File: config.mk
export PLATFORM = asap7
export DESIGN_NAME = uart_cmd_rx
export DESIGN_NICKNAME = d
export VERILOG_FILES = /design/src/rtl/uart_cmd_rx.sv
export SDC_FILE = /design/constraint.sdc
export NUM_CORES = 1
export LEC_CHECK = 0
export BUFFER_PORTS_ARGS = -buffer_cell BUFx2_ASAP7_75t_R
export CORE_ASPECT_RATIO = 2
export CORE_MARGIN = 1.5
export CORE_UTILIZATION = 50
export CORNER = TC
export CTS_BUF_LIST = BUFx2_ASAP7_75t_R BUFx4_ASAP7_75t_R BUFx8_ASAP7_75t_R
export CTS_CLUSTER_SIZE = 20
export DETAILED_ROUTE_END_ITERATION = 7
export PLACE_DENSITY = 0.73
export SYNTH_ARGS = -nofsm -noshare
export SYNTH_HDL_FRONTEND = slang
export SYNTH_SLANG_ARGS = --single-unit
File: constraint.sdc
# times in ps, capacitances in fF
create_clock -name clk -period 290 [get_ports clk]
set_clock_uncertainty 5 [all_clocks]
set_input_delay 0 -clock clk [delete_from_list [all_inputs] [get_ports clk]]
set_output_delay 0 -clock clk [all_outputs]
set_load 0.5 [all_outputs]
File: src/rtl/uart_cmd_rx.sv
// Two-frame UART command receiver: reassembles a 16-bit command from two odd-parity
// 11-bit frames (high byte first) and presents it on a single-entry valid/ready port.
module uart_cmd_rx #(
  parameter int BIT_CYCLES = 16,
  parameter int GAP_BITS   = 4
) (
  input  logic        clk,
  input  logic        rst_n,
  input  logic        rx,
  output logic [15:0] cmd_out,
  output logic        cmd_out_vld,
  input  logic        cmd_out_rdy,
  output logic        par_err,
  output logic        frm_err,
  output logic        ovr_err,
  output logic        busy
);

  localparam int CNT_W = $clog2(BIT_CYCLES);
  localparam int GAP_W = $clog2(GAP_BITS * BIT_CYCLES + 1);

  localparam logic [CNT_W-1:0] HALF_LAST = CNT_W'(BIT_CYCLES / 2 - 1);
  localparam logic [CNT_W-1:0] BIT_LAST  = CNT_W'(BIT_CYCLES - 1);
  localparam logic [GAP_W-1:0] GAP_LAST  = GAP_W'(GAP_BITS * BIT_CYCLES - 1);

  typedef enum logic [2:0] {
    S_IDLE,
    S_START,
    S_DATA,
    S_PARITY,
    S_STOP,
    S_GAP
  } state_t;

  // Synchroniser plus edge-detect history
  logic       rx_m, rx_s, rx_d;
  logic [1:0] warm;
  logic       fall;

  // History stays low until the synchroniser carries a real sample, so a line held
  // low through reset never looks like a falling edge.
  // NOTE: sequential state is always written with non-blocking (<=) so every flop
  // samples pre-edge values regardless of statement order.
  always_ff @(posedge clk or negedge rst_n) begin
    if (!rst_n) begin
      rx_m <= 1'b1;
      rx_s <= 1'b1;
      rx_d <= 1'b0;
      warm <= 2'b00;
    end else begin
      rx_m <= rx;
      rx_s <= rx_m;
      warm <= {warm[0], 1'b1};
      rx_d <= warm[1] ? rx_s : 1'b0;
    end
  end

  assign fall = rx_d & ~rx_s;

  // Receiver FSM
  state_t           state, state_nxt;
  logic [CNT_W-1:0] cnt, cnt_nxt;
  logic [GAP_W-1:0] gcnt, gcnt_nxt;
  logic [2:0]       bit_idx, bit_idx_nxt;
  logic [7:0]       shift, shift_nxt;
  logic [7:0]       hi_byte, hi_byte_nxt;
  logic             hi, hi_nxt;
  logic             perr, perr_nxt;
  logic             busy_nxt;
  logic             par_p, frm_p, deliver;
  logic             bit_tick;

  assign bit_tick = (cnt == BIT_LAST);

  // NOTE: every signal driven here gets a default first, so no path can leave one
  // unassigned and infer a latch.
  always_comb begin
    state_nxt   = state;
    cnt_nxt     = cnt + CNT_W'(1);
    gcnt_nxt    = '0;
    bit_idx_nxt = bit_idx;
    shift_nxt   = shift;
    hi_byte_nxt = hi_byte;
    hi_nxt      = hi;
    perr_nxt    = perr;
    busy_nxt    = busy;
    par_p       = 1'b0;
    frm_p       = 1'b0;
    deliver     = 1'b0;

    unique case (state)
      S_IDLE: begin
        cnt_nxt  = '0;
        hi_nxt   = 1'b1;
        busy_nxt = 1'b0;
        if (fall) state_nxt = S_START;
      end
      S_START: begin
        if (cnt == HALF_LAST) begin
          cnt_nxt = '0;
          if (rx_s) begin
            state_nxt = S_IDLE;
            busy_nxt  = 1'b0;
          end else begin
            state_nxt   = S_DATA;
            busy_nxt    = 1'b1;
            bit_idx_nxt = '0;
            if (hi) perr_nxt = 1'b0;
          end
        end
      end
      S_DATA: begin
        if (bit_tick) begin
          cnt_nxt     = '0;
          shift_nxt   = {shift[6:0], rx_s};
          bit_idx_nxt = bit_idx + 3'd1;
          if (bit_idx == 3'd7) state_nxt = S_PARITY;
        end
      end
      S_PARITY: begin
        if (bit_tick) begin
          cnt_nxt   = '0;
          // Correct P is ~^D, so a mismatch is P equal to the even-parity value
          perr_nxt  = perr | (rx_s == ^shift);
          state_nxt = S_STOP;
        end
      end
      S_STOP: begin
        if (bit_tick) begin
          cnt_nxt = '0;
          if (!rx_s) begin
            frm_p     = 1'b1;
            busy_nxt  = 1'b0;
            state_nxt = S_IDLE;
          end else if (hi) begin
            hi_byte_nxt = shift;
            hi_nxt      = 1'b0;
            state_nxt   = S_GAP;
          end else begin
            if (perr) par_p = 1'b1;
            else      deliver = 1'b1;
            busy_nxt  = 1'b0;
            state_nxt = S_IDLE;
          end
        end
      end
      S_GAP: begin
        cnt_nxt = '0;
        if (fall) begin
          state_nxt = S_START;
        end else if (gcnt == GAP_LAST) begin
          frm_p     = 1'b1;
          busy_nxt  = 1'b0;
          state_nxt = S_IDLE;
        end else begin
          gcnt_nxt = gcnt + GAP_W'(1);
        end
      end
      default: state_nxt = S_IDLE;
    endcase
  end

  always_ff @(posedge clk or negedge rst_n) begin
    if (!rst_n) begin
      state   <= S_IDLE;
      cnt     <= '0;
      gcnt    <= '0;
      bit_idx <= '0;
      shift   <= '0;
      hi_byte <= '0;
      hi      <= 1'b1;
      perr    <= 1'b0;
      busy    <= 1'b0;
      par_err <= 1'b0;
      frm_err <= 1'b0;
    end else begin
      state   <= state_nxt;
      cnt     <= cnt_nxt;
      gcnt    <= gcnt_nxt;
      bit_idx <= bit_idx_nxt;
      shift   <= shift_nxt;
      hi_byte <= hi_byte_nxt;
      hi      <= hi_nxt;
      perr    <= perr_nxt;
      busy    <= busy_nxt;
      par_err <= par_p;
      frm_err <= frm_p;
    end
  end

  // Single-entry output register; a delivery may replace an entry leaving this cycle
  logic xfer;
  assign xfer = cmd_out_vld & cmd_out_rdy;

  always_ff @(posedge clk or negedge rst_n) begin
    if (!rst_n) begin
      cmd_out     <= '0;
      cmd_out_vld <= 1'b0;
      ovr_err     <= 1'b0;
    end else begin
      ovr_err <= 1'b0;
      if (deliver) begin
        if (!cmd_out_vld || xfer) begin
          cmd_out     <= {hi_byte, shift};
          cmd_out_vld <= 1'b1;
        end else begin
          ovr_err <= 1'b1;
        end
      end else if (xfer) begin
        cmd_out_vld <= 1'b0;
      end
    end
  end

endmodule
; Yosys cells after proc, flatten, opt, wreduce, memory -nomap -nowiden
; Index checks and enable logic that the tools add are counted.
[totals]
out_inout_bits = 21
ff_bits = 61
elab_cells = 127
inputBits = 4
[op_classes]
n_mux = 58
addsub = 3
n_bitwise = 4
n_eq_ne = 24
reduce_logical = 20
[op_table]
columns = operator, n
row1 = two-way mux 3 bit, 13
row2 = two-way mux 1 bit, 32
row3 = "inequality test 2 bit, second input constant", 11
row4 = two-way mux 7 bit, 3
row5 = case mux 3 bit (6 select lines), 1
row6 = case mux 4 bit (3 select lines), 1
row7 = "equality test 3 bit, second input constant", 3
row8 = two-way mux 4 bit, 2
row9 = AND reduction 4 bit, 2
row10 = nonzero test 2 bit, 4
row11 = parity 8 bit, 1
row12 = "adder 7 x 1 -> 7 bit, second input constant", 1
row13 = "equality test 7 x 6 -> 1 bit, second input constant", 1
row14 = AND reduction 7 bit, 1
row15 = "equality test 3 x 2 -> 1 bit, second input constant", 2
row16 = "inequality test 3 bit, second input constant", 2
row17 = case mux 1 bit (2 select lines), 3
row18 = case mux 3 bit (2 select lines), 1
row19 = AND reduction 2 bit, 3
row20 = AND reduction 6 bit, 1
row21 = AND reduction 5 bit, 1
row22 = "adder 4 x 1 -> 4 bit, second input constant", 1
row23 = "equality test 4 x 3 -> 1 bit, second input constant", 1
row24 = "equality test 4 bit, second input constant", 1
row25 = other kinds (16), 17

; Depth between registers and ports, before layout
; Gate-level depths: netlist of run 1.
[depth]
word_depth = 7
depth_mapped = 7
ltp_nobuf = 5

; Worst setup path before layout of run 1
; No wires, ideal clock.
[synth_timing]
kind = reg2reg
from = register cnt[0]
to = register cmd_out[10]
synth_period_minus_slack_ps = 292.8
setup_time_ps = 24.2
arrival_ps = 263.6
required_ps = 260.8
path_stages_with_launch = 8
path_slack_ps = -2.8
n_path_buf = 3
path_cell_list = DFFASRHQNx1 OR4x1 BUFx6f OR5x1 BUFx6f BUFx12f AND2x4 AOI21x1
[synth_via]
elab_chain_cells = 4
[synth_lines]
columns = item, line_no
row1 = "start, declared", 62  ; logic [CNT_W-1:0] cnt, cnt_nxt;
row2 = "start signal, assigned", 178  ; cnt <= cnt_nxt;
row3 = equality test 4 bit, 73  ; assign bit_tick = (cnt == BIT_LAST);
row4 = two-way mux 1 bit, 129  ; if (bit_tick) begin
row5 = two-way mux 1 bit, 91  ; unique case (state)
row6 = AND reduction 2 bit (no source line), -
row7 = "end signal, assigned", 204  ; cmd_out <= {hi_byte, shift};
row8 = "end, declared", 10  ; output logic [15:0] cmd_out,
; Every way passes these cells.
; A chain may end at the register's enable or synchronous reset.

; Final worst setup path of run 1
[layout_timing]
from = register cnt[1]
to = register bit_idx[2]
[layout_via]
elab_chain_cells = 3
elab_cells_between_ends = 5
cone_classes = eq/ne: 4 / reduce/logical: 1
[layout_lines]
columns = item, line_no
row1 = equality test 4 bit or equality test 4 x 3 -> 1 bit (tied branches), "73, 99"
row2 = inequality test 2 bit (no source line), -
row3 = AND reduction 4 bit (no source line) (*), -
row4 = "end signal, assigned", 180  ; bit_idx <= bit_idx_nxt;
row5 = "end, declared", 64  ; logic [2:0] bit_idx, bit_idx_nxt;
; Mark *: on every way between the ends. The rest lies on a longest branch, timed or not.

==> flow_metrics.tcl, run 1 <==
set metrics [dict create \
    dpl-instance-area_um2 53.1 \
    yosys.cell_types.count 35 \
    cp-start-kind "flip-flop" \
    p_int_w 0.000427 \
    clk_latency_ps 61 \
    wl_m2_um 247 \
    regArea_um2 23.1 \
    antennaDiodeCount 0 \
    design_area_um2 55.9 \
    cpMaxStageDelayCell "DFFASRHQNx1" \
    p_sw_frac 0.383 \
    dieWidth_um 9.70 \
    grt-ovfl-total 0 \
    hp-start "cmd_out_rdy" \
    grt_first_pass_wirelength_um 1350 \
    layout_commonest_cell "TIEHIx1" \
    power.total_w 0.000691 \
    arrival_ps 324 \
    cap_violations 0 \
    cp-startpoint "cnt[1]" \
    grt_max_degree 59 \
    setup_viol 0 \
    fin_crit_sh 0.982 \
    rsz0062_at_grt "false" \
    wl_per_cell_um 1.63 \
    dp_hpwl_um 637 \
    timing.final.crit_period_ps 285 \
    cts-root-buf "BUFx4" \
    via_per_inst 5.65 \
    cp.depth 5 \
    drive_gt1_frac 0.342 \
    core_area_um2 87.9 \
    r2r_cells 5 \
    drc 0 \
    hold_viol_final 0 \
    drt_iter0_drc 49 \
    hold_ws_ps 4.98 \
    gp_congestion 0.557 \
    yosys.area.top_type "DFFASRHQNx1" \
    slowest_delay_ps 72 \
    wirelength_um 834 \
    outcome "complete, no violations" \
    cts.clk_slew.worst_paths_ps 20 \
    grt_pass1_vias 2900 \
    power.share.clock 0.251 \
    nFillCells 478 \
    cts_inserted_buffers 9 \
    ir_drop_mv 3.51 \
    via_count 2899 \
    setup.worst_path.end_class "flip-flop" \
    tightest_slew_ps 258 \
    io_pins 25 \
    layout.nets 414 \
    worstPathMaxFanout 9 \
    crit_required_ps 329 \
    multi_input_area_um2 18.7 \
    die_area_um2 159 \
    p_leak_nw 43.6 \
    highest_layer "M5" \
    r2r-start "cnt[1]" \
    start_util 0.510 \
    hold-path-cell-count 5 \
    pwr-share-seq 0.331 \
    dr.pass1.iters 3 \
    relSlewSlack 0.194 \
    yosysTopAreaCellShare 0.516 \
    wl_m3_um 524 \
    pwr_density_cell_mw_per_mm2 12400 \
    critical_path_class "flip-flop to flip-flop" \
    crit_buf_inv 0 \
    crit_family "simple AND/OR/NAND/NOR gates" \
    areaGrowthSynthToFinish_pct 24.7 \
    postSynthAreaPerCell_um2 0.157 \
    netlist_area_um2 44.8 \
    ys_ff_latch 61 \
    m4WireLength_um 35 \
    combinationalPowerShare 0.417 \
    min_path_type "input pin to flip-flop" \
    cts_tree "done" \
    clock_sinks 61 \
    io_buffers 24 \
    yosys-top-cells-area "DFFASRHQNx1 52%, AOI21x1 8.6%, AND2x2 4.7%" \
    clockBufferDepth 2 \
    final_cell_mix "62 x TIEHIx1, 61 x DFFASRHQNx1, 39 x BUFx2" \
    switching_power_w 0.000265 \
    fmax_mhz 3510 \
    die_h_um 16.4 \
    slew_violations 0 \
    syn_inst 285 \
    ant_nets 0 \
    crit_chain "OR4x2, AND3x1, AOI21x1, AND5x1, OA22x2" \
    grt_use_total 0.0668 \
    htree_num_levels 3 \
    yosysWarnings 1 \
    fp-row-count 49 \
    synth_seq_area_share 0.516 \
]
-- metrics by stage --
stage / setup slack [ps] / std cells / TNS (ps) / utilization
after floorplan: -1.42 / 346 / -11.2 / -
after global placement: 3.74 / 482 / 0 / 0.605
after detailed placement: -0.758 / 482 / -2.36 / 0.605
after CTS: 0.426 / 512 / 0 / 0.635
after global routing: 0.219 / 513 / 0 / 0.636
final: 5.27 / 513 / 0 / 0.636
-- power by group through the flow --
stage | combinational, W | clock, W | sequential (W)
2_1_floorplan | 0.000215 | 0 | 0.000238
3_3_place_gp | 0.000280 | 0 | 0.000234
3_5_place_dp | 0.000284 | 0 | 0.000234
4_1_cts | 0.000288 | 0.000175 | 0.000229
5_1_grt | 0.000302 | 0.000183 | 0.000231
6_report | 0.000289 | 0.000174 | 0.000229
-- sequential cells by signal, indices dropped and copies added (netlist names) --
name         count
hi_byte          8
par_err          1
rx_m             1
warm             2
cnt              4
cmd_out         16
rx_s             1
hi               1
state            3
ovr_err          1
gcnt             7
busy             1
shift            8
frm_err          1
rx_d             1
cmd_out_vld      1
perr             1
bit_idx          3
-- final cells by class --
cell class              count  share of cell area
flip-flops and latches     61               0.413
multi-input cells         174               0.334
repair buffers             66              0.0965
well taps                  98              0.0511
tie cells                  62              0.0485
inverters                  36              0.0282
clock buffers              12              0.0240
clock inverters             4             0.00469
-- worst reg2reg max path, stage delays in order, from the launching register on --
cell	delay [ps]
DFFASRHQNx1	72
OR4x2	64
AND3x1	28
AOI21x1	28
AND5x1	47
OA22x2	23
-- routing by layer --
metal,vias up,track usage
M7,-,0
M4,27,0.0201
M3,104,0.171
M1,1141,-
M5,0,0.0239
M2,1627,0.104
M6,0,0
-- path summary, 6_finish.rpt --
kind | to | slack, ps
worst max-delay path | bit_idx[2] | 5
worst min-delay path | cmd_out[2] | 5
worst max register to register | bit_idx[2] | 5
worst min register to register | rx_s | 42
max in group asynchronous | gcnt[6] | 129
min in group asynchronous | hi | 14
-- logic make-up (layout without fill, tap and decap cells) --
| group | count (synthesis) | count (layout) | share of synthesized area |
|---|---|---|---|
| buffers and inverters | 49 | 118 | 0.0673 |
| AOI/OAI and AO/OA | 58 | 58 | 0.152 |
| DFF | 61 | 61 | 0.516 |
| and+or+nand+nor | 107 | 107 | 0.232 |
| xor gates and xnor gates | 9 | 9 | 0.0322 |
| other | 1 | 62 | 0.000976 |
-- cells in the mapped netlist --
library cell	n
AO32x1	1
OAI21x1	3
AND5x1	3
AND2x4	8
AND3x1	19
BUFx6f	4
AND4x1	5
BUFx12f	1
TIEHIx1	1
OR5x1	2
INVx1	36
NOR2x1	6
DFFASRHQNx1	61
AO21x1	4
AND2x2	24
NAND3x1	1
OR4x1	4
OA21x2	7
AO221x1	2
AOI21x1	33
OA33x2	2
AO22x1	1
BUFx3	1
XOR2x2	3
AND4x2	2
AOI22x1	2
OA211x2	1
NOR3x1	2
OA22x2	1
OR2x2	5
AOI211x1	1
OR3x1	10
XNOR2x2	6
NAND2x1	16
BUFx2	7
-- what timing repair did --
item	in CTS	in global routing
setup buffers	0	1
endpoints found under the setup margin	0	17
gates resized for setup	0	1
hold endpoints to repair	70	0
hold buffers	14	0
Note: power is estimated with default switching activity, not from simulation.
==> run 2, diff against run 1 <==
--- a/config.mk
+++ b/config.mk
@@ -10,7 +10,6 @@
 export CORE_MARGIN = 1.5
 export CORE_UTILIZATION = 50
 export CORNER = TC
-export CTS_BUF_LIST = BUFx2_ASAP7_75t_R BUFx4_ASAP7_75t_R BUFx8_ASAP7_75t_R
 export CTS_CLUSTER_SIZE = 20
 export DETAILED_ROUTE_END_ITERATION = 7
 export PLACE_DENSITY = 0.73
==> run 2 against run 1 <==
Against the previous run: sequential share of layout area is 0.21 points lower; non-clock buffer count did not move; highest routed layer unchanged; cell count stayed put; maximum frequency about the same; worst setup slack lost 0.11 ps; largest power group unchanged; via count is 0.24% higher; register-to-register slack is essentially flat; clock-buffer cell count increased by 2; global-route usage barely moved.
==> flow_metrics.tcl, run 2 (synthesis gave the netlist of run 1 again) <==
set metrics [dict create \
    dpl-instance-area_um2 53.1 \
    grt_pass1_vias 2897 \
    layout.nets 414 \
    reg.largest.list "cmd_out (16), hi_byte (8), shift (8)" \
    wl_per_cell_um 1.62 \
    cts_inserted_buffers 9 \
    setup.worst_path.end_class "flip-flop" \
    grt_first_pass_wirelength_um 1350 \
    largest_reg_flops 16 \
    critical_path_class "flip-flop to flip-flop" \
    top_register "cmd_out" \
    areaGrowthSynthToFinish_pct 25.4 \
    cp-start-kind "flip-flop" \
    clk_latency_ps 61 \
    cts-root-buf "BUFx4" \
    antennaDiodeCount 0 \
    drc 0 \
    gp_congestion 0.557 \
    ir_drop_mv 3.58 \
    crit_required_ps 328 \
    drt_iter0_drc 43 \
    ant_nets 0 \
    cts.clk_slew.worst_paths_ps 21 \
    rsz0062_at_grt "false" \
    fmax_mhz 3510 \
    drive_gt1_frac 0.342 \
    cap_violations 0 \
    worstPathMaxFanout 17 \
    fin_crit_sh 0.982 \
    layout_commonest_cell "TIEHIx1" \
    core_area_um2 87.9 \
    die_h_um 16.4 \
    final_cell_mix "62 x TIEHIx1, 61 x DFFASRHQNx1, 39 x BUFx2" \
    p_leak_nw 44.1 \
    design_area_um2 56.2 \
    cts_tree "done" \
    clockBufferDepth 2 \
    arrival_ps 323 \
    start_util 0.510 \
    fp-row-count 49 \
    dieWidth_um 9.70 \
    min_path_type "input pin to flip-flop" \
    timing.final.crit_period_ps 285 \
    grt-ovfl-total 0 \
    outcome "complete, no violations" \
    pwr_density_cell_mw_per_mm2 12800 \
    hold_viol_final 0 \
    grt_max_degree 59 \
    wirelength_um 830 \
    power.total_w 0.000719 \
    io_pins 25 \
    htree_num_levels 3 \
    dr.pass1.iters 2 \
    via_count 2906 \
    grt_use_total 0.0668 \
    io_buffers 24 \
    slew_violations 0 \
    die_area_um2 159 \
    tightest_slew_ps 260 \
    setup_viol 0 \
    hold_ws_ps 4.37 \
    clock_sinks 61 \
    relSlewSlack 0.189 \
    via_per_inst 5.66 \
    dp_hpwl_um 637 \
]
[run 2: cell types whose count changed in the layout (fill, tap and decap cells not counted), sizes merged]
cell,delta
BUF,+2
INV,-2
[run 2: metrics by stage]
step                      setup TNS [ps]  instances  setup slack [ps]  utilization
final                                  0        513              5.15        0.640
after global routing                   0        513             0.459        0.640
after CTS                              0        512             0.426        0.638
after detailed placement           -2.36        482            -0.758        0.605
after global placement                 0        482              3.74        0.605
after floorplan                    -11.2        346             -1.42            -
[run 2: report_power, final]
group | switching, W | total (W) | internal (W)
combinational | 0.000156 | 0.000288 | 0.000132
sequential | 0.0000208 | 0.000229 | 0.000208
clock | 0.0000887 | 0.000202 | 0.000113
[run 2: final timing paths]
path                             startpoint         end  slack (ps)  cells past startpoint
worst max-delay path                 cnt[1]  cmd_out[7]           5                      5
worst min-delay path            cmd_out_rdy  cmd_out[2]           4                      5
worst max register to register       cnt[1]  cmd_out[7]           5                      5
worst min register to register         rx_m        rx_s          42                      1
max in group asynchronous             rst_n     gcnt[6]         127                      8
min in group asynchronous             rst_n        rx_m          14                      7
[run 2: timing repair]
| action | CTS | global route |
|---|---|---|
| hold endpoints to repair | 70 | 0 |
| setup buffers | 0 | 1 |
| setup endpoints to repair | 0 | 17 |
| hold buffers | 14 | 0 |
| gates resized for setup | 0 | 1 |
[run 2: final cells by class]
class / count / area [um^2]
clock buffer: 14 / 1.75
clock inverter: 2 / 0.146
fill: 479 / 31.7
inverter: 36 / 1.57
multi-input combinational: 174 / 18.7
sequential: 61 / 23.1
tap: 98 / 2.86
tie: 62 / 2.71
timing repair buffer: 66 / 5.39
[run 2: critical path, stage by stage, from the launching register on]
cell	delay (ps)
DFFASRHQNx1	72
OR4x2	64
OR5x1	53
BUFx6f	28
AND2x2	27
AOI21x1	11
[run 2: routing by layer]
metal / GRT usage / vias to the layer above / wire (um)
M4: 0.0201 / 29 / 36
M6: 0 / 0 / 0
M2: 0.106 / 1622 / 249
M1: - / 1141 / -
M3: 0.170 / 114 / 517
M7: 0 / - / 0
M5: 0.0239 / 0 / 27
==> run 3, diff against run 2 <==
--- a/config.mk
+++ b/config.mk
@@ -13,6 +13,7 @@
 export CTS_CLUSTER_SIZE = 20
 export DETAILED_ROUTE_END_ITERATION = 7
 export PLACE_DENSITY = 0.73
+export RECOVER_POWER = 25
 export SYNTH_ARGS = -nofsm -noshare
 export SYNTH_HDL_FRONTEND = slang
 export SYNTH_SLANG_ARGS = --single-unit
==> run 3 against run 2 <==
Against the previous run: final area is 0.16% lower; via count down 0.31%; combinational power hardly changed; first-iteration DRC count up 16%; sequential power hardly changed; total power barely moved; highest routed layer unchanged.
==> flow_metrics.tcl, run 3 (synthesis gave the netlist of run 1 again) <==
set metrics [dict create \
    wl_m2_um 248 \
    cap_violations 0 \
    arrival_ps 323 \
    grt_pass1_vias 2897 \
    ir_drop_mv 3.58 \
    io_buffers 24 \
    m4WireLength_um 36 \
    setup_slack_ps 4.96 \
    via_per_inst 5.65 \
    pwr_density_cell_mw_per_mm2 12800 \
    fp-row-count 49 \
    top_register "cmd_out" \
    cts-root-buf "BUFx4" \
    io_pins 25 \
    hold_ws_ps 4.42 \
    grt-ovfl-total 0 \
    htree_num_levels 3 \
    setup_viol 0 \
    wirelength_um 831 \
    grt_first_pass_wirelength_um 1350 \
    cp-startpoint "cnt[1]" \
    clock_sinks 61 \
    relSlewSlack 0.201 \
    die_area_um2 159 \
    post-place-cells 482 \
    fin_crit_sh 0.983 \
    antennaDiodeCount 0 \
    gp_congestion 0.557 \
    via_count 2897 \
    fmax_mhz 3510 \
    slew_violations 0 \
    worstPathMaxFanout 17 \
    hold_viol_final 0 \
    outcome "complete, no violations" \
    pre_cts_ws_ps -0.758 \
    tightest_slew_ps 256 \
    timing.final.crit_period_ps 285 \
    grt_max_degree 59 \
    cts_inserted_buffers 9 \
    p_leak_nw 43.9 \
    dieWidth_um 9.70 \
    crit_required_ps 328 \
    cts_tree "done" \
    clk_latency_ps 61 \
    start_util 0.510 \
    clockBufferDepth 2 \
    wl_per_cell_um 1.62 \
    dr.pass1.iters 2 \
    instances_no_fill 513 \
    drt_iter0_drc 50 \
    grt_use_total 0.0668 \
    setup.worst_path.end_class "flip-flop" \
    dp_hpwl_um 637 \
    die_h_um 16.4 \
    reg.largest.list "cmd_out (16), hi_byte (8), shift (8)" \
    core_area_um2 87.9 \
    final_cell_mix "62 x TIEHIx1, 61 x DFFASRHQNx1, 41 x BUFx2" \
    layout.nets 414 \
    fin_util 0.639 \
    cts.clk_slew.worst_paths_ps 21 \
    hp-start "cmd_out_rdy" \
    wl_m3_um 519 \
    setup-tns-final_ps 0 \
    ant_nets 0 \
    critical_path_class "flip-flop to flip-flop" \
    min_path_type "input pin to flip-flop" \
    r2r-start "cnt[1]" \
    drc 0 \
    areaGrowthSynthToFinish_pct 25.2 \
    layout_commonest_cell "TIEHIx1" \
    drive_gt1_frac 0.342 \
    cp-start-kind "flip-flop" \
    largest_reg_flops 16 \
    rsz0062_at_grt "false" \
]
## run 3: metrics by stage
| step | power, W | cell area [um^2] |
|---|---|---|
| after floorplan | 0.000453 | 47.5 |
| after global placement | 0.000514 | 53.1 |
| after detailed placement | 0.000518 | 53.1 |
| after CTS | 0.000720 | 56.1 |
| after global routing | 0.000743 | 56.1 |
| final | 0.000719 | 56.1 |
## run 3: worst max-delay path, stage by stage (launching register included)
cell and delay, ps:
DFFASRHQNx1 72, OR4x2 64, OR5x1 53, BUFx6f 28, AND2x2 27, AOI21x1 11
## run 3: timing repair
item                       4_1_cts  5_1_grt
gates resized for setup          0        1
setup buffers                    0        1
setup endpoints to repair        0       17
hold buffers                    14        0
hold endpoints to repair        70        0
## run 3: where the power goes
part           switching (W)  leakage (nW)  internal, W  total (W)
sequential         0.0000208          10.1     0.000208   0.000229
combinational       0.000157          31.5     0.000132   0.000288
clock              0.0000885          2.39     0.000113   0.000202
## run 3: final timing paths
path	endpoint	slack, ps	cells after the start
hold reg to reg	rx_s	42	1
setup reg to reg	cmd_out[7]	5	5
hold / removal	cmd_out[2]	4	5
min in group asynchronous	rx_m	22	7
max in group asynchronous	gcnt[6]	118	8
setup / recovery	cmd_out[7]	5	5
## run 3: metal layers
metal / vias to the layer above / global-route usage / part of all wire
M1: 1141 / - / -
M3: 108 / 0.170 / 0.62
M5: 0 / 0.0239 / 0.031
M6: 0 / 0 / 0
M2: 1621 / 0.106 / 0.30
M4: 27 / 0.0201 / 0.043
M7: - / 0 / 0
## run 3: layout make-up
type / count / area, um^2
clock buffers: 14 / 1.75
clock inverters: 2 / 0.146
well taps: 98 / 2.86
fillers: 482 / 31.7
repair buffers: 66 / 5.31
flip-flops and latches: 61 / 23.1
inverters: 36 / 1.57
multi-input cells: 174 / 18.7
tie cells: 62 / 2.71
